**config.mk**
```make
export PLATFORM = asap7
export DESIGN_NAME = fetch_unit
export DESIGN_NICKNAME = d
export VERILOG_FILES = /design/src/rtl/inst_package.sv /design/src/rtl/fetch_perf_cnt.sv /design/src/rtl/fetch_unit.sv
export SDC_FILE = /design/constraint.sdc
export NUM_CORES = 1
export LEC_CHECK = 0
export ABC_AREA = 1
export BUFFER_PORTS_ARGS = -buffer_cell BUFx2_ASAP7_75t_R
export CAP_MARGIN = 20
export CORE_ASPECT_RATIO = 0.75
export CORE_MARGIN = 2
export CORE_UTILIZATION = 59
export CORNER = TC
export DETAILED_ROUTE_END_ITERATION = 12
export PLACE_DENSITY = 0.95
export SYNTH_ARGS = -nofsm -noshare
export SYNTH_HDL_FRONTEND = slang
export SYNTH_SLANG_ARGS = --single-unit
```
**constraint.sdc**
```tcl
# times in ps, capacitances in fF
create_clock -name clk -period 633 [get_ports clk]
set_input_delay 63.3 -clock clk [delete_from_list [all_inputs] [get_ports clk]]
set_output_delay 63.3 -clock clk [all_outputs]
set_load 3 [all_outputs]
```
**src/rtl/inst_package.sv**
```systemverilog
// rtl/inst_package.sv - shared opcodes, NOP bundle and fetch state type for fetch/decode
package inst_package;

  localparam logic [5:0]  OP_NOP = 6'h00;
  localparam logic [5:0]  OP_ADD = 6'h01;
  localparam logic [5:0]  OP_END = 6'h3F;

  localparam logic [63:0] NOP_BUNDLE = {OP_NOP, 26'b0, OP_NOP, 26'b0};

  typedef enum logic [1:0] {F_IDLE, F_RUN, F_HALT} fetch_state_t;

  // End is carried in the upper slot only
  function automatic logic is_end_bundle(input logic [63:0] bundle);
    return bundle[63:58] == OP_END;
  endfunction

endpackage

```
**src/rtl/fetch_perf_cnt.sv**
```systemverilog
// rtl/fetch_perf_cnt.sv - saturating performance counter with enable and sync clear
module fetch_perf_cnt #(
  parameter int CNT_W = 32
) (
  input  logic             clk,
  input  logic             rstn,
  input  logic             clr,
  input  logic             en,
  output logic [CNT_W-1:0] cnt
);

  always_ff @(posedge clk) begin
    if (!rstn || clr) begin
      cnt <= '0;
    end else if (en && (cnt != {CNT_W{1'b1}})) begin
      cnt <= cnt + CNT_W'(1);
    end
  end

endmodule

```
**src/rtl/fetch_unit.sv**
```systemverilog
// rtl/fetch_unit.sv - instruction fetch stage: BRAM addressing, interlock replay, redirect, halt on End
module fetch_unit
  import inst_package::*;
#(
  parameter int IMEM_AW  = 15,
  parameter int RESET_PC = 0,
  parameter int CNT_W    = 32
) (
  input  logic               clk,
  input  logic               rstn,
  input  logic               go,
  input  logic               interlock,
  input  logic               branch_flag,
  input  logic [31:0]        branch_pc,
  output logic               imem_en,
  output logic [IMEM_AW-1:0] imem_addr,
  input  logic [63:0]        imem_rdata,
  output logic [31:0]        pc,
  output logic [63:0]        inst,
  output logic               halted,
  output logic [CNT_W-1:0]   cyc_cnt,
  output logic [CNT_W-1:0]   fetch_cnt,
  output logic [CNT_W-1:0]   stall_cnt,
  output logic [CNT_W-1:0]   redirect_cnt
);

  fetch_state_t       state;
  logic [IMEM_AW-1:0] req_pc;
  logic               valid;
  logic [IMEM_AW-1:0] next_addr;
  logic               in_run;
  logic               accept;
  logic               end_accept;
  logic               unused_branch_hi;

  assign unused_branch_hi = ^branch_pc[31:IMEM_AW];

  assign in_run     = (state == F_RUN);
  assign accept     = in_run && valid && !interlock && !branch_flag;
  assign end_accept = accept && is_end_bundle(imem_rdata);

  // An accepted End stops issuing so the BRAM output stays on the End bundle
  always_comb begin
    imem_en   = 1'b0;
    next_addr = req_pc;
    case (state)
      F_IDLE: begin
        imem_en   = go;
        next_addr = IMEM_AW'(RESET_PC);
      end
      F_RUN: begin
        imem_en = !end_accept;
        if (branch_flag) begin
          next_addr = branch_pc[IMEM_AW-1:0];
        end else if (interlock) begin
          next_addr = req_pc;
        end else if (valid && !end_accept) begin
          next_addr = req_pc + IMEM_AW'(1);
        end
      end
      default: begin
        imem_en   = 1'b0;
        next_addr = req_pc;
      end
    endcase
  end

  always_ff @(posedge clk) begin
    if (!rstn) begin
      state  <= F_IDLE;
      req_pc <= '0;
      valid  <= 1'b0;
    end else begin
      case (state)
        F_IDLE: begin
          if (go) begin
            state  <= F_RUN;
            req_pc <= next_addr;
            valid  <= 1'b1;
          end
        end
        F_RUN: begin
          req_pc <= next_addr;
          valid  <= 1'b1;
          if (end_accept) begin
            state <= F_HALT;
          end
        end
        default: state <= F_HALT;
      endcase
    end
  end

  assign imem_addr = next_addr;
  assign pc        = {{(32-IMEM_AW){1'b0}}, req_pc};
  assign inst      = valid ? imem_rdata : NOP_BUNDLE;
  assign halted    = (state == F_HALT);

  fetch_perf_cnt #(.CNT_W(CNT_W)) u_cyc_cnt (
    .clk (clk),
    .rstn(rstn),
    .clr (1'b0),
    .en  (in_run),
    .cnt (cyc_cnt)
  );

  fetch_perf_cnt #(.CNT_W(CNT_W)) u_fetch_cnt (
    .clk (clk),
    .rstn(rstn),
    .clr (1'b0),
    .en  (accept),
    .cnt (fetch_cnt)
  );

  fetch_perf_cnt #(.CNT_W(CNT_W)) u_stall_cnt (
    .clk (clk),
    .rstn(rstn),
    .clr (1'b0),
    .en  (in_run && interlock && !branch_flag),
    .cnt (stall_cnt)
  );

  fetch_perf_cnt #(.CNT_W(CNT_W)) u_redirect_cnt (
    .clk (clk),
    .rstn(rstn),
    .clr (1'b0),
    .en  (in_run && branch_flag),
    .cnt (redirect_cnt)
  );

endmodule
```
**asap7_excerpts/config.mk**
```make
# From asap7/config.mk (excerpt)
# A value set with ?= is a default, which the design's own settings replace.
export DONT_USE_CELLS          = *x1p*_ASAP7* *xp*_ASAP7*
export DONT_USE_CELLS          += SDF* ICG*
export MIN_ROUTING_LAYER       ?= M2
export MIN_CLK_ROUTING_LAYER   ?= M4
export MAX_ROUTING_LAYER       ?= M7
```
**asap7_excerpts/tech.lef**
```lef
# From asap7/lef/asap7_tech_1x_201209.lef (excerpt)
LAYER M1
  TYPE ROUTING ;
  DIRECTION VERTICAL ;
  PITCH 0.036 ;
  WIDTH 0.018 ;
END M1
LAYER M2
  TYPE ROUTING ;
  DIRECTION HORIZONTAL ;
  WIDTH 0.018 ;
  PITCH 0.045 0.036 ;
END M2
LAYER M3
  TYPE ROUTING ;
  DIRECTION VERTICAL ;
  PITCH 0.036 ;
  WIDTH 0.018 ;
END M3
LAYER M4
  TYPE ROUTING ;
  DIRECTION HORIZONTAL ;
  PITCH 0.048 ;
  WIDTH 0.024 ;
END M4
LAYER M5
  TYPE ROUTING ;
  DIRECTION VERTICAL ;
  PITCH 0.048 ;
  WIDTH 0.024 ;
END M5
LAYER M6
  TYPE ROUTING ;
  DIRECTION HORIZONTAL ;
  PITCH 0.064 ;
  WIDTH 0.032 ;
END M6
LAYER M7
  TYPE ROUTING ;
  DIRECTION VERTICAL ;
  PITCH 0.064 ;
  WIDTH 0.032 ;
  TYPE ROUTING ;
  DIRECTION VERTICAL ;
END M7
# From asap7/lef/asap7sc7p5t_28_R_1x_220121a.lef (excerpt)
SITE asap7sc7p5t
  CLASS CORE ;
  SIZE 0.054 BY 0.270 ;
END asap7sc7p5t
```
**asap7_excerpts/setRC.tcl**
```tcl
# From asap7/setRC.tcl (excerpt)
# Resistance in kohm and capacitance in fF, per um of wire. Final timing uses extracted values instead.
set_layer_rc -layer M2 -resistance 4.62311E-02 -capacitance 1.84542E-01
set_layer_rc -layer M3 -resistance 3.63251E-02 -capacitance 1.53955E-01
set_layer_rc -layer M4 -resistance 2.03083E-02 -capacitance 1.89434E-01
set_layer_rc -layer M5 -resistance 1.93005E-02 -capacitance 1.71593E-01
set_layer_rc -layer M6 -resistance 1.18619E-02 -capacitance 1.76146E-01
set_layer_rc -layer M7 -resistance 1.25311E-02 -capacitance 1.47030E-01
set_wire_rc -signal -resistance 3.23151E-02 -capacitance 1.73323E-01
set_wire_rc -clock -resistance 5.13971E-02 -capacitance 1.44549E-01
```
**asap7_excerpts/cells.lib**
```liberty
/* Excerpt of the cell library that the flow read, with its values unchanged. Cells: for some kinds
   of gate, the type with the most total area after synthesis (run 1). Some cells of the worst setup
   path after synthesis (run 1) are included. Delay tables are given for some arcs of that path, cut
   to the rows and columns near its slews and loads. Of an arc's conditions, only those that set its
   delay on the path are kept. Further tables are examples, with their first few index points only.
   All files have the units and conditions of the first. Everything else is left out. */
/* asap7/lib/NLDM/asap7sc7p5t_AO_RVT_TT_nldm_211120.lib.gz */
library (asap7sc7p5t_AO_RVT_TT_nldm_211120) {
  delay_model : table_lookup;
  capacitive_load_unit (1,ff);
  leakage_power_unit : "1pW";
  time_unit : "1ps";
  voltage_unit : "1V";
  nom_temperature : 25;
  nom_voltage : 0.7;
  operating_conditions (PVT_0P7V_25C) {
    process : 1;
    temperature : 25;
    voltage : 0.7;
  }
  lu_table_template (delay_template_7x7_x1) {
    variable_1 : input_net_transition;
    variable_2 : total_output_net_capacitance;
  }
  power_lut_template (power_template_7x7_x1) {
    variable_1 : input_transition_time;
    variable_2 : total_output_net_capacitance;
  }
  cell (AOI21x1_ASAP7_75t_R) {
    area : 0.11664;
    leakage_power () {
      value : 126.959;
    }
    pin (Y) {
      direction : output;
      function : "(!A1 * !B) + (!A2 * !B)";
      max_capacitance : 23.04;
      internal_power () {
        related_pin : "B";
        when : "(!A1 * !A2)";
        rise_power (power_template_7x7_x1) {
          index_1 ("5, 10, 20");
          index_2 ("0.36, 0.72");
          values ( \
            "0.253657, 0.257604", \
            "0.247912, 0.252821", \
            "0.24765, 0.247589" \
          );
        }
      }
    }
    pin (A1) {
      direction : input;
      capacitance : 1.11252;
    }
    pin (A2) {
      direction : input;
      capacitance : 0.963289;
    }
    pin (B) {
      direction : input;
      capacitance : 1.13437;
    }
  }
  cell (AOI22x1_ASAP7_75t_R) {
    area : 0.1458;
    pin (Y) {
      direction : output;
      function : "(!A1 * !B1) + (!A1 * !B2) + (!A2 * !B1) + (!A2 * !B2)";
      max_capacitance : 46.08;
      timing () {
        related_pin : "A1";
        timing_sense : negative_unate;
        timing_type : combinational;
        when : "(A2 * !B1 * B2)";
        cell_rise (delay_template_7x7_x1) {
          index_1 ("5, 10, 20");
          index_2 ("1.44, 2.88");
          values ( \
            "14.7944, 20.4675", \
            "16.2795, 21.9678", \
            "19.6, 25.3211" \
          );
        }
      }
    }
    pin (A1) {
      direction : input;
      capacitance : 1.07125;
    }
    pin (A2) {
      direction : input;
      capacitance : 1.20547;
    }
    pin (B1) {
      direction : input;
      capacitance : 0.977455;
    }
    pin (B2) {
      direction : input;
      capacitance : 1.12135;
    }
  }
}
/* asap7/lib/NLDM/asap7sc7p5t_INVBUF_RVT_TT_nldm_220122.lib.gz */
library (asap7sc7p5t_INVBUF_RVT_TT_nldm_211120) {
  lu_table_template (delay_template_7x7_x1) {
    variable_1 : input_net_transition;
    variable_2 : total_output_net_capacitance;
  }
  cell (INVx3_ASAP7_75t_R) {
    area : 0.0729;
    pin (Y) {
      direction : output;
      function : "!A";
      max_capacitance : 92.16;
      timing () {
        related_pin : "A";
        timing_sense : negative_unate;
        timing_type : combinational;
        cell_fall (delay_template_7x7_x1) {
          index_1 ("10, 20, 40, 80");
          index_2 ("1.44, 2.88, 5.76");
          values ( \
            "6.43062, 8.34563, 11.4836", \
            "8.38607, 10.9878, 14.9703", \
            "10.9016, 14.5221, 19.9901", \
            "14.0775, 19.1248, 26.7309" \
          );
        }
      }
    }
    pin (A) {
      direction : input;
      capacitance : 1.76686;
    }
  }
}
/* asap7/lib/NLDM/asap7sc7p5t_OA_RVT_TT_nldm_211120.lib.gz */
library (asap7sc7p5t_OA_RVT_TT_nldm_211120) {
  lu_table_template (delay_template_7x7_x1) {
    variable_1 : input_net_transition;
    variable_2 : total_output_net_capacitance;
  }
  cell (OA21x2_ASAP7_75t_R) {
    area : 0.10206;
    pin (Y) {
      direction : output;
      function : "(A1 * B) + (A2 * B)";
      max_capacitance : 92.16;
      timing () {
        related_pin : "A1";
        timing_sense : positive_unate;
        timing_type : combinational;
        cell_fall (delay_template_7x7_x1) {
          index_1 ("10, 20, 40, 80");
          index_2 ("1.44, 2.88");
          values ( \
            "25.1168, 28.5936", \
            "27.6404, 31.1131", \
            "32.2388, 35.7356", \
            "39.1001, 42.8197" \
          );
        }
      }
    }
    pin (A1) {
      direction : input;
      capacitance : 0.554684;
    }
    pin (A2) {
      direction : input;
      capacitance : 0.584891;
    }
    pin (B) {
      direction : input;
      capacitance : 0.572654;
    }
  }
}
/* asap7/lib/NLDM/asap7sc7p5t_SEQ_RVT_TT_nldm_220123.lib */
library (asap7sc7p5t_SEQ_RVT_TT_nldm_220123) {
  power_lut_template (passive_power_template_7x1) {
    variable_1 : input_transition_time;
  }
  cell (DFFHQNx1_ASAP7_75t_R) {
    area : 0.2916;
    leakage_power () {
      value : 229.737;
    }
    pin (QN) {
      direction : output;
      function : "IQN";
      max_capacitance : 46.08;
    }
    pin (CLK) {
      direction : input;
      capacitance : 0.474736;
      internal_power () {
        when : "(!D * !QN)";
        fall_power (passive_power_template_7x1) {
          index_1 ("5, 10, 20");
          values ( \
            "0.573837, 0.570405, 0.564506" \
          );
        }
      }
    }
    pin (D) {
      direction : input;
      capacitance : 0.558822;
    }
    ff (IQN,IQNN) {
      clocked_on : "CLK";
      next_state : "!D";
    }
  }
}
/* asap7/lib/NLDM/asap7sc7p5t_SIMPLE_RVT_TT_nldm_211120.lib.gz */
library (asap7sc7p5t_SIMPLE_RVT_TT_nldm_211120) {
  lu_table_template (delay_template_7x7_x1) {
    variable_1 : input_net_transition;
    variable_2 : total_output_net_capacitance;
  }
  cell (NAND2x1_ASAP7_75t_R) {
    area : 0.08748;
    leakage_power () {
      value : 91.2355;
    }
    pin (Y) {
      direction : output;
      function : "(!A) + (!B)";
      max_capacitance : 46.08;
    }
    pin (A) {
      direction : input;
      capacitance : 0.990183;
    }
    pin (B) {
      direction : input;
      capacitance : 0.990331;
    }
  }
  cell (NAND2x2_ASAP7_75t_R) {
    area : 0.1458;
    pin (Y) {
      direction : output;
      function : "(!A) + (!B)";
      max_capacitance : 92.16;
      timing () {
        related_pin : "B";
        timing_sense : negative_unate;
        timing_type : combinational;
        cell_rise (delay_template_7x7_x1) {
          index_1 ("20, 40, 80");
          index_2 ("2.88, 5.76");
          values ( \
            "16.9193, 22.8014", \
            "22.6464, 30.0821", \
            "30.8978, 40.9095" \
          );
        }
      }
    }
    pin (A) {
      direction : input;
      capacitance : 1.92205;
    }
    pin (B) {
      direction : input;
      capacitance : 2.03952;
    }
  }
  cell (NOR2x1_ASAP7_75t_R) {
    area : 0.08748;
    leakage_power () {
      value : 82.0628;
    }
    pin (Y) {
      direction : output;
      function : "(!A * !B)";
      max_capacitance : 46.08;
    }
    pin (A) {
      direction : input;
      capacitance : 1.00136;
    }
    pin (B) {
      direction : input;
      capacitance : 1.01718;
    }
  }
  cell (NOR2x2_ASAP7_75t_R) {
    area : 0.1458;
    pin (Y) {
      direction : output;
      function : "(!A * !B)";
      max_capacitance : 92.16;
      timing () {
        related_pin : "B";
        timing_sense : negative_unate;
        timing_type : combinational;
        cell_fall (delay_template_7x7_x1) {
          index_1 ("10, 20, 40");
          index_2 ("2.88, 5.76, 11.52, 23.04");
          values ( \
            "11.6296, 16.5004, 25.9813, 44.7766", \
            "14.945, 20.0166, 29.4381, 48.2054", \
            "19.7415, 26.3428, 36.6075, 55.2911" \
          );
        }
      }
    }
    pin (A) {
      direction : input;
      capacitance : 1.93079;
    }
    pin (B) {
      direction : input;
      capacitance : 2.05083;
    }
  }
}
```
; Cells and area after synthesis (run 1), for the excerpt's cell types
[synth_cell_usage]
columns = lib_cell, n, total_area_um2
row1 = DFFHQNx1, 146, 42.574
row2 = AOI21x1, 140, 16.330
row3 = NAND2x1, 174, 15.222
row4 = NOR2x1, 151, 13.209
row5 = OA21x2, 35, 3.572
row6 = NOR2x2, 20, 2.916
row7 = NAND2x2, 2, 0.292
row8 = AOI22x1, 1, 0.146
row9 = INVx3, 2, 0.146
row10 = types not in the excerpt (27), 688, 62.169
row11 = total, 1359, 156.575

; Cell delays on the worst setup path before layout (run 1)
; OpenSTA, ideal clock, no wires.
[synth_launch]
path_type = register to output
launch_clock_arrival_ps = 0.0
[synth_arcs]
columns = lib_cell, arc, edge_in_out, input_transition_ps, output_load_fF, arc_delay_ps, out_arrival_ps
row1 = DFFHQNx1, CLK -> QN, rise -> fall, 0.0, 6.49, 72.3, 72.3
row2 = INVx4, A -> Y, fall -> rise, 57.7, 4.32, 20.3, 92.5
row3 = NOR2x2, B -> Y, rise -> fall, 23.4, 6.24, 21.9, 114.4
row4 = NAND2x2, B -> Y, fall -> rise, 30.8, 4.11, 22.9, 137.3
row5 = INVx3, A -> Y, rise -> fall, 26.7, 5.43, 16.1, 153.4
row6 = AOI21x1, A1 -> Y, fall -> rise, 18.2, 7.89, 41.4, 194.9
row7 = INVx1, A -> Y, rise -> fall, 75.5, 2.24, 28.1, 223.0
row8 = OA21x2, A1 -> Y, fall -> fall, 31.7, 1.05, 29.4, 252.4
row9 = AOI22x1, A1 -> Y, fall -> rise, 10.4, 2.21, 19.5, 271.9
row10 = OAI21x1, B -> Y, rise -> fall, 29.4, 3.00, 22.4, 294.3
[synth_path_end]
arrival_ps = 294.3
t_required_ps = 569.7
path_slack_ps = 275.4

==> results of run 1 <==
==> through the flow <==
step / total power [mW] / cells / instance area [µm²]
2_1_floorplan: 0.357 / 1375 / 157
3_3_place_gp: 0.379 / 1723 / 177
3_5_place_dp: 0.380 / 1723 / 177
4_1_cts: 0.654 / 1754 / 183
5_1_grt: 0.666 / 1754 / 183
6_report: 0.653 / 1754 / 183
==> cell families after synthesis <==
| kind of cell | share of synthesized area |
|---|---|
| flops | 0.272 |
| xor+xnor | 0.0522 |
| simple gates | 0.359 |
| compound gates | 0.219 |
| other cells | 0.000279 |
| buf+inv | 0.0976 |
==> critical path, cell delays in order, from the launching register on <==
cell	delay (ps)
DFFHQNx1	80
INVx4	32
NOR2x2	41
NAND2x2	59
INVx3	29
AOI21x1	51
INVx1	32
OA21x2	32
AOI22x1	21
OAI21x1	14
BUFx2	28
==> state kept, by name (all words and copies together) (netlist names) <==
register and cells:
state 2, valid 1, u_fetch_cnt.cnt 32, u_cyc_cnt.cnt 32
u_redirect_cnt.cnt 32, u_stall_cnt.cnt 32, req_pc 15
==> final cells by class <==
class / count / area (µm²) / share of cell area
tie cells: 17 / 0.744 / 0.00407
repair buffers: 315 / 23.1 / 0.126
inverters: 201 / 9.10 / 0.0498
clock buffers: 26 / 5.18 / 0.0283
clock inverters: 5 / 0.365 / 0.00200
well taps: 102 / 2.97 / 0.0163
multi-input cells: 942 / 98.7 / 0.540
flip-flops and latches: 146 / 42.6 / 0.233
==> path summary, 6_finish.rpt <==
kind / cells after the start / start / end
max: 10 / state[1] / imem_addr[5]
min reg2reg: 1 / u_cyc_cnt.cnt[31] / u_cyc_cnt.cnt[31]
min: 3 / branch_pc[5] / req_pc[5]
max reg2reg: 9 / state[1] / u_fetch_cnt.cnt[12]
==> where the power goes <==
group	switching (mW)	leakage [nW]	internal, mW
Sequential	0.00381	32.0	0.278
Clock	0.111	8.07	0.170
Combinational	0.0553	128	0.0347
Total	0.170	168	0.483
==> layout by cell type (no fill, tap or decap), types with 21 or more instances in the layout <==
cell / instances
INVx1: 186
OAI21x1: 72
NAND3x1: 21
XOR2x2: 51
AOI21x1: 140
BUFx2: 307
NOR2x1: 151
OA21x2: 35
AO21x1: 32
AND2x2: 117
NAND2x1: 174
AND3x1: 56
DFFHQNx1: 146
BUFx10: 21
==> layer usage <==
metal,share of wire,GRT usage
M2,0.33,0.233
M3,0.49,0.243
M4,0.13,0.0573
M5,0.053,0.0320
M6,0,0
M7,0,0
==> impl_results.md, run 1 <==
* Syn Area/Cell at 0.115 µm²
* Hold Fails Final Rpt at 0
* Share of synthesized registers carrying an async set or reset at 0
* WP data arrival at 512 ps
* Wire length on M4 at 537 µm
* Max cap viols at 0
* Overall routed net length at 4090 µm
* Top cells by area, synth: DFFHQNx1 (27%), AOI21x1 (10%), NAND2x1 (9.7%), NOR2x1 (8.4%), AND2x2 (6.5%)
* Final Max Slew Viols at 0
* PwrDens at 3580 nW/µm²
* Pin count of the biggest net entering global routing at 79
* TNS Setup at 0 ps
* Clock Latency Late Sink at 86 ps
* Top cells by count, synth: INVx1 (188), NAND2x1 (174), NOR2x1 (151)
* H-tree Lvls at 4
* Gate Count Post-Synth at 1359
* Dpl hpwl at 3270 µm
* Hold-fix buffers, CTS at 0
* Worst-margin pin slew at 258 ps
* Utilization after layout at 0.708
* Period minus WS final at 576 ps
* GRT Overall Usage at 0.116
* Total grt overflow at 0
* Startpoint Class: flop
* Setup WS post-layout at 57.2 ps
* Area added between synthesis and finish at 16.7%
* Status: finished clean
* Vias/cell at 7.21
* # fillers at 1217
* Mapped Area at 157 µm²
* Number of global-route vias before repair at 11600
* I/O pins at 342
* Fmax at 1740 MHz
* Worst slack, placed at 153 ps
* YS warnings at 1
* TritonRoute pass-1 iters at 4
* Core area at 258 µm²
* M3 WL at 2000 µm
* Area leader, netlist: DFFHQNx1
* Max VDD drop at 2210 µV
* Worst-path maximum fanout at 19
* Cell with the most instances after synthesis: INVx1
* Row count at 51
* Detailed Route Iter0 Violations at 243
* Root buffer cell: BUFx4
* Leak Pwr at 168 nW
* Die height at 18.1 µm
* Share of the clock period used by the worst path at 0.910
* Count of different cell masters after synthesis at 36
* Clock buffer depth at 2
* Post-cts sizing count at 0
* Finish-stage setup viols at 0
* Yosys reg bits at 146
* First-pass GRT wire length at 6220 µm
* Num CTS Buffers at 17
* Sink Count at 146
* Req. time, crit path at 570 ps
* ANT cells at 0
* Wire length per cell at 2.33 µm
* Critical path capture point type: output port
* RSZ-0062 raised after global routing: no
* DRC Markers at 0
* Yosys top cell area share at 0.272
* Starting Density at 0.607
* CP Class: flop to output port
* TritonCTS clock tree: done
* Post-CTS setup buffer count at 0
* Clock Skew at 6.06 ps
* Placer Congestion at 0.605
* Routed Antenna Nets at 0
* CTS clk-pin slew, worst paths at 15 ps
* Sequential area share after synthesis at 0.272
* Die width at 22.8 µm
* Top_reg_cell synth: DFFHQNx1
* Max transition margin at 0.193
* Hold WS at 6.84 ps
* M2 wire length at 1330 µm
* Layout Nets at 1741
* Share of layout cells above drive strength 1 at 0.361
* Die area at 413 µm²
* Via count at 12700
* Hold Crit Class: input pin to flop
* Port bufs at 307
* R2r setup slk at 150 ps
Power figures use the tool's default switching activity.
==> run 2, diff against run 1 <==
PLACE_DENSITY = 0.89   (was 0.95)
==> run 2 against run 1 <==
Final area about the same. Critical path depth unchanged. Combinational power about the same. Count of clock-buffer cells in the layout increased by 2. Wire length decreased by 1.5%. Register-to-register slack improved by 24 ps. Fmax decreased by 0.89%. Critical endpoint unchanged. Highest routed layer unchanged.
==> impl_results.md, run 2 (synthesis results as in run 1) <==
* Status: finished clean
* Dpl hpwl at 3240 µm
* Finish-stage setup viols at 0
* Startpoint Class: flop
* Critical path capture point type: output port
* Wire length per cell at 2.29 µm
* Placer Congestion at 0.600
* Post-CTS setup buffer count at 0
* Sink Count at 146
* H-tree Lvls at 4
* Die area at 413 µm²
* Hold Fails Final Rpt at 0
* Max VDD drop at 1790 µV
* GRT Overall Usage at 0.116
* Total power at 0.655 mW
* Starting Density at 0.607
* Pin count of the biggest net entering global routing at 66
* DP Area at 177 µm²
* Req. time, crit path at 570 ps
* Via count at 12500
* Detailed Route Iter0 Violations at 263
* Port bufs at 307
* Die height at 18.1 µm
* R2R Path End: u_stall_cnt.cnt[27]
* Max transition margin at 0.323
* Total grt overflow at 0
* Setup WS post-layout at 52.0 ps
* Final Max Slew Viols at 0
* CP Capture Point: imem_addr[5]
* Root buffer cell: BUFx4
* RSZ-0062 raised after global routing: no
* Die width at 22.8 µm
* Clock buffer depth at 2
* TNS Setup at 0 ps
* CP Class: flop to output port
* Num CTS Buffers at 17
* Post-cts sizing count at 0
* Worst-path maximum fanout at 19
* ANT cells at 0
* Worst slack, placed at 147 ps
* Overall routed net length at 4030 µm
* TritonCTS clock tree: done
* Worst r2r src: state[1]
* Grt M4 use at 0.0572
* Core area at 258 µm²
* Period minus WS final at 581 ps
* M2 GRT Util at 0.235
* First-pass GRT wire length at 6190 µm
* Clock Skew at 6.15 ps
* Busiest grt layer: M2
* Number of global-route vias before repair at 11600
* CTS clk-pin slew, worst paths at 15 ps
* Row count at 51
* Leak Pwr at 168 nW
* Hold Crit Class: input pin to flop
* Clock Latency Late Sink at 86 ps
* M2 wire length at 1340 µm
* DRC Markers at 0
* WP data arrival at 518 ps
* Routed Antenna Nets at 0
* Hold-fix buffers, CTS at 0
* M3 GRT Util at 0.228
* Worst-margin pin slew at 217 ps
* R2r setup slk at 174 ps
* Share of layout cells above drive strength 1 at 0.362
* Layout Nets at 1741
* Vias/cell at 7.11
* Worst Setup SP: state[1]
* R2R depth at 9
* M3 WL at 1880 µm
* Max cap viols at 0
* PwrDens at 3580 nW/µm²
* Wire length on M4 at 519 µm
* Area added between synthesis and finish at 16.8%
* I/O pins at 342
* Fmax at 1720 MHz
* Commonest non-fill, non-tap cell in the layout: BUFx2
* Final instance area at 183 µm²
* Most frequent cells in the layout: BUFx2 (309), INVx1 (186), NAND2x1 (174), NOR2x1 (151), DFFHQNx1 (146)
* Share of the clock period used by the worst path at 0.918
* TritonRoute pass-1 iters at 4
-- run 2: changes by cell type in the layout (fill, tap and decap cells not counted) --
cell / change
BUFx3: -1
BUFx2: +2
INVx3: -2
BUFx6f: +1
INVx5: +1
-- run 2: layout make-up --
class	count	area [µm²]
Fill cell	1325	75.2
Tie cell	17	0.744
Clock buffer	28	5.32
Tap cell	102	2.97
Inverter	201	9.10
Timing Repair Buffer	315	23.1
Multi-Input combinational cell	942	98.7
Sequential cell	146	42.6
Clock inverter	4	0.321
-- run 2: power breakdown --
part	internal (mW)	switching, mW
Combinational	0.0346	0.0553
Sequential	0.278	0.00381
Clock	0.173	0.111
-- run 2: worst min-delay path by stage --
| stage | from | to | cells after the start |
|---|---|---|---|
| finish | branch_pc[5] | req_pc[5] | 3 |
| global placement | u_cyc_cnt.cnt[31] | u_cyc_cnt.cnt[31] | 1 |
| global route | branch_pc[5] | req_pc[5] | 3 |
| detailed placement | u_cyc_cnt.cnt[31] | u_cyc_cnt.cnt[31] | 1 |
| CTS | branch_pc[5] | req_pc[5] | 3 |
| floorplan | u_cyc_cnt.cnt[31] | u_cyc_cnt.cnt[31] | 1 |
-- run 2: through the flow --
step | cells | util | hold slack [ps]
floorplan | 1375 | - | 52.0
global placement | 1723 | 0.687 | 53.6
detailed placement | 1723 | 0.687 | 53.8
CTS | 1755 | 0.709 | 4.77
global route | 1755 | 0.709 | 2.68
finish | 1755 | 0.709 | 7.22
-- run 2: layer usage --
layer,up-vias,part of all wire
M2,6479,0.33
M7,-,0
M5,0,0.071
M6,0,0
M1,4836,-
M4,270,0.13
M3,894,0.47
-- run 2: worst max-delay path, stage by stage (launching register included) --
cell      delay (ps)
DFFHQNx1          80
INVx4             33
NOR2x2            41
NAND2x2           58
INVx3             29
AOI21x1           52
INVx1             33
OA21x2            32
AOI22x1           21
OAI21x1           19
BUFx2             30
==> run 3, diff against run 2 <==
ABC_AREA = unset   (was 1)
CORE_UTILIZATION = 56   (was 59)
PLACE_DENSITY = 0.88   (was 0.89)
==> run 3 against run 2 <==
Fmax grew 5.7%. Setup slack better by 31 ps. Via count shrank 16%. Sequential share of layout area is 4.6 points higher. Critical endpoint unchanged.
==> impl_results.md, run 3 <==
* RSZ-0062 raised after global routing: no
* TritonRoute pass-1 iters at 5
* Worst slack, placed at 179 ps
* Layout Nets at 1415
* Commonest non-fill, non-tap cell in the layout: BUFx2
* # fillers at 1102
* Finish-stage setup viols at 0
* Clock Skew at 6.46 ps
* Reg power frac at 0.445
* Critical path capture point type: output port
* Row count at 47
* CP Class: flop to output port
* Max transition margin at 0.193
* Gate Count Post-Synth at 1037
* Placer Congestion at 0.605
* Yosys reg bits at 146
* YS warnings at 1
* H-tree Lvls at 4
* Multi-input logic area at 70.7 µm²
* Most frequent cells in the layout: BUFx2 (306), INVx1 (153), DFFHQNx1 (146), AND2x2 (126), AND3x1 (68)
* Share of the clock period used by the worst path at 0.868
* DRC Markers at 0
* Switching portion of total power at 0.284
* Final Max Slew Viols at 0
* I/O pins at 342
* Port bufs at 307
* Hold Crit Class: input pin to flop
* Worst-path maximum fanout at 18
* Vias/cell at 7.42
* Num CTS Buffers at 17
* Wire length per cell at 2.42 µm
* Top cells by count, synth: INVx1 (153), DFFHQNx1 (146), AND2x2 (126)
* Worst-margin pin slew at 258 ps
* Die height at 16.9 µm
* Combinational power share at 0.119
* Register Area at 42.6 µm²
* First-pass GRT wire length at 5150 µm
* Starting Density at 0.574
* Area added between synthesis and finish at 22.1%
* Switching power at 0.179 mW
* Leak Pwr at 151 nW
* Pin count of the biggest net entering global routing at 79
* Clock buffer depth at 2
* Syn Area/Cell at 0.121 µm²
* Post-CTS setup buffer count at 0
* Sink Count at 146
* Hold-fix buffers, CTS at 0
* Routed Antenna Nets at 0
* Hold WS at 20.8 ps
* Status: finished clean
* R2R depth at 7
* TNS Setup at 0 ps
* Cell with the most instances after synthesis: INVx1
* Internal Power at 0.451 mW
* Core area at 218 µm²
* WP data arrival at 486 ps
* GRT Overall Usage at 0.111
* ANT cells at 0
* Max VDD drop at 2090 µV
* TritonCTS clock tree: done
* Fmax at 1820 MHz
* Utilization after layout at 0.701
* Clock Latency Late Sink at 87 ps
* Share of layout cells above drive strength 1 at 0.463
* PwrDens at 4130 nW/µm²
* Number of global-route vias before repair at 9611
* Req. time, crit path at 570 ps
* Root buffer cell: BUFx4
* Worst hold stages at 3
* Dpl hpwl at 2720 µm
* Hold Fails Final Rpt at 0
* Yosys top cell area share at 0.340
* Post-cts sizing count at 0
* Top_reg_cell synth: DFFHQNx1
* CTS clk-pin slew, worst paths at 17 ps
* Mapped Area at 125 µm²
* Startpoint Class: flop
* Overall routed net length at 3440 µm
* Share of synthesized registers carrying an async set or reset at 0
* Setup WS post-layout at 83.4 ps
* Die area at 360 µm²
* Total grt overflow at 0
* Via count at 10500
* Die width at 21.3 µm
* Max cap viols at 0
* Count of different cell masters after synthesis at 34
* Detailed Route Iter0 Violations at 282
* Period minus WS final at 550 ps
* Area leader, netlist: DFFHQNx1
* Clock network fraction of design power at 0.436
* Sequential area share after synthesis at 0.340
* Top cells by area, synth: DFFHQNx1 (34%), AND2x2 (8.8%), XNOR2x2 (6.5%), INVx1 (5.3%), AND3x1 (4.8%)
-- run 3: cell types whose count changed in the layout (fill, tap and decap cells not counted), sizes merged, moves of 18 or more --
cell | before | now
OA21 | 35 | 54
NOR2 | 171 | 24
XOR2 | 51 | 0
OR4 | 6 | 50
OAI21 | 72 | 41
NOR3 | 12 | 30
NAND2 | 176 | 32
INV | 205 | 161
AOI21 | 140 | 13
OR3 | 10 | 55
NAND3 | 24 | 0
XNOR2 | 0 | 52
OR5 | 0 | 24
-- run 3: worst paths after layout --
kind	start	endpoint	slack, ps
hold / removal	branch_pc[13]	req_pc[13]	21
hold reg to reg	u_cyc_cnt.cnt[31]	u_cyc_cnt.cnt[31]	58
setup / recovery	state[1]	imem_addr[5]	83
setup reg to reg	state[1]	u_fetch_cnt.cnt[22]	212
-- run 3: worst max-delay path: stages, from the launching register on --
cell      delay, ps
DFFHQNx1         49
BUFx3            37
INVx1            61
OR3x1            89
OA211x2          54
XNOR2x2          36
AO222x2          43
BUFx2            26
-- run 3: cell families (layout without fill, tap and decap cells) --
family,Yosys count,after routing,synth area share
simple gates,452,452,0.348
buf+inv,222,496,0.0949
compound gates,164,164,0.149
flops,146,146,0.340
xor+xnor,52,52,0.0668
other cells,1,17,0.000349
-- run 3: per-layer routing --
layer	part of all wire	track usage	wire length, µm
M6	0	0	0
M2	0.32	0.217	1110
M3	0.43	0.202	1480
M5	0.065	0.0385	223
M4	0.18	0.0920	622
M7	0	0	0
-- run 3: area by class of cell --
type	count	share of cell area
Tie cell	17	0.00487
Tap cell	94	0.0179
Clock inverter	14	0.0185
Inverter	153	0.0438
Timing Repair Buffer	311	0.149
Sequential cell	146	0.279
Clock buffer	18	0.0249
Multi-Input combinational cell	668	0.462
-- run 3: power groups by stage --
stage / sequential, mW / combinational [mW] / clock, mW
after floorplan: 0.289 / 0.0526 / 0
after global placement: 0.290 / 0.0741 / 0
after detailed placement: 0.290 / 0.0745 / 0
after CTS: 0.281 / 0.0748 / 0.276
after global routing: 0.280 / 0.0781 / 0.285
final: 0.281 / 0.0748 / 0.275
-- run 3: stage by stage --
stage               power, mW  area (µm²)  cells
floorplan               0.342         126   1053
global placement        0.364         146   1389
detailed placement      0.365         146   1389
CTS                     0.632         153   1421
global route            0.644         153   1421
finish                  0.631         153   1421
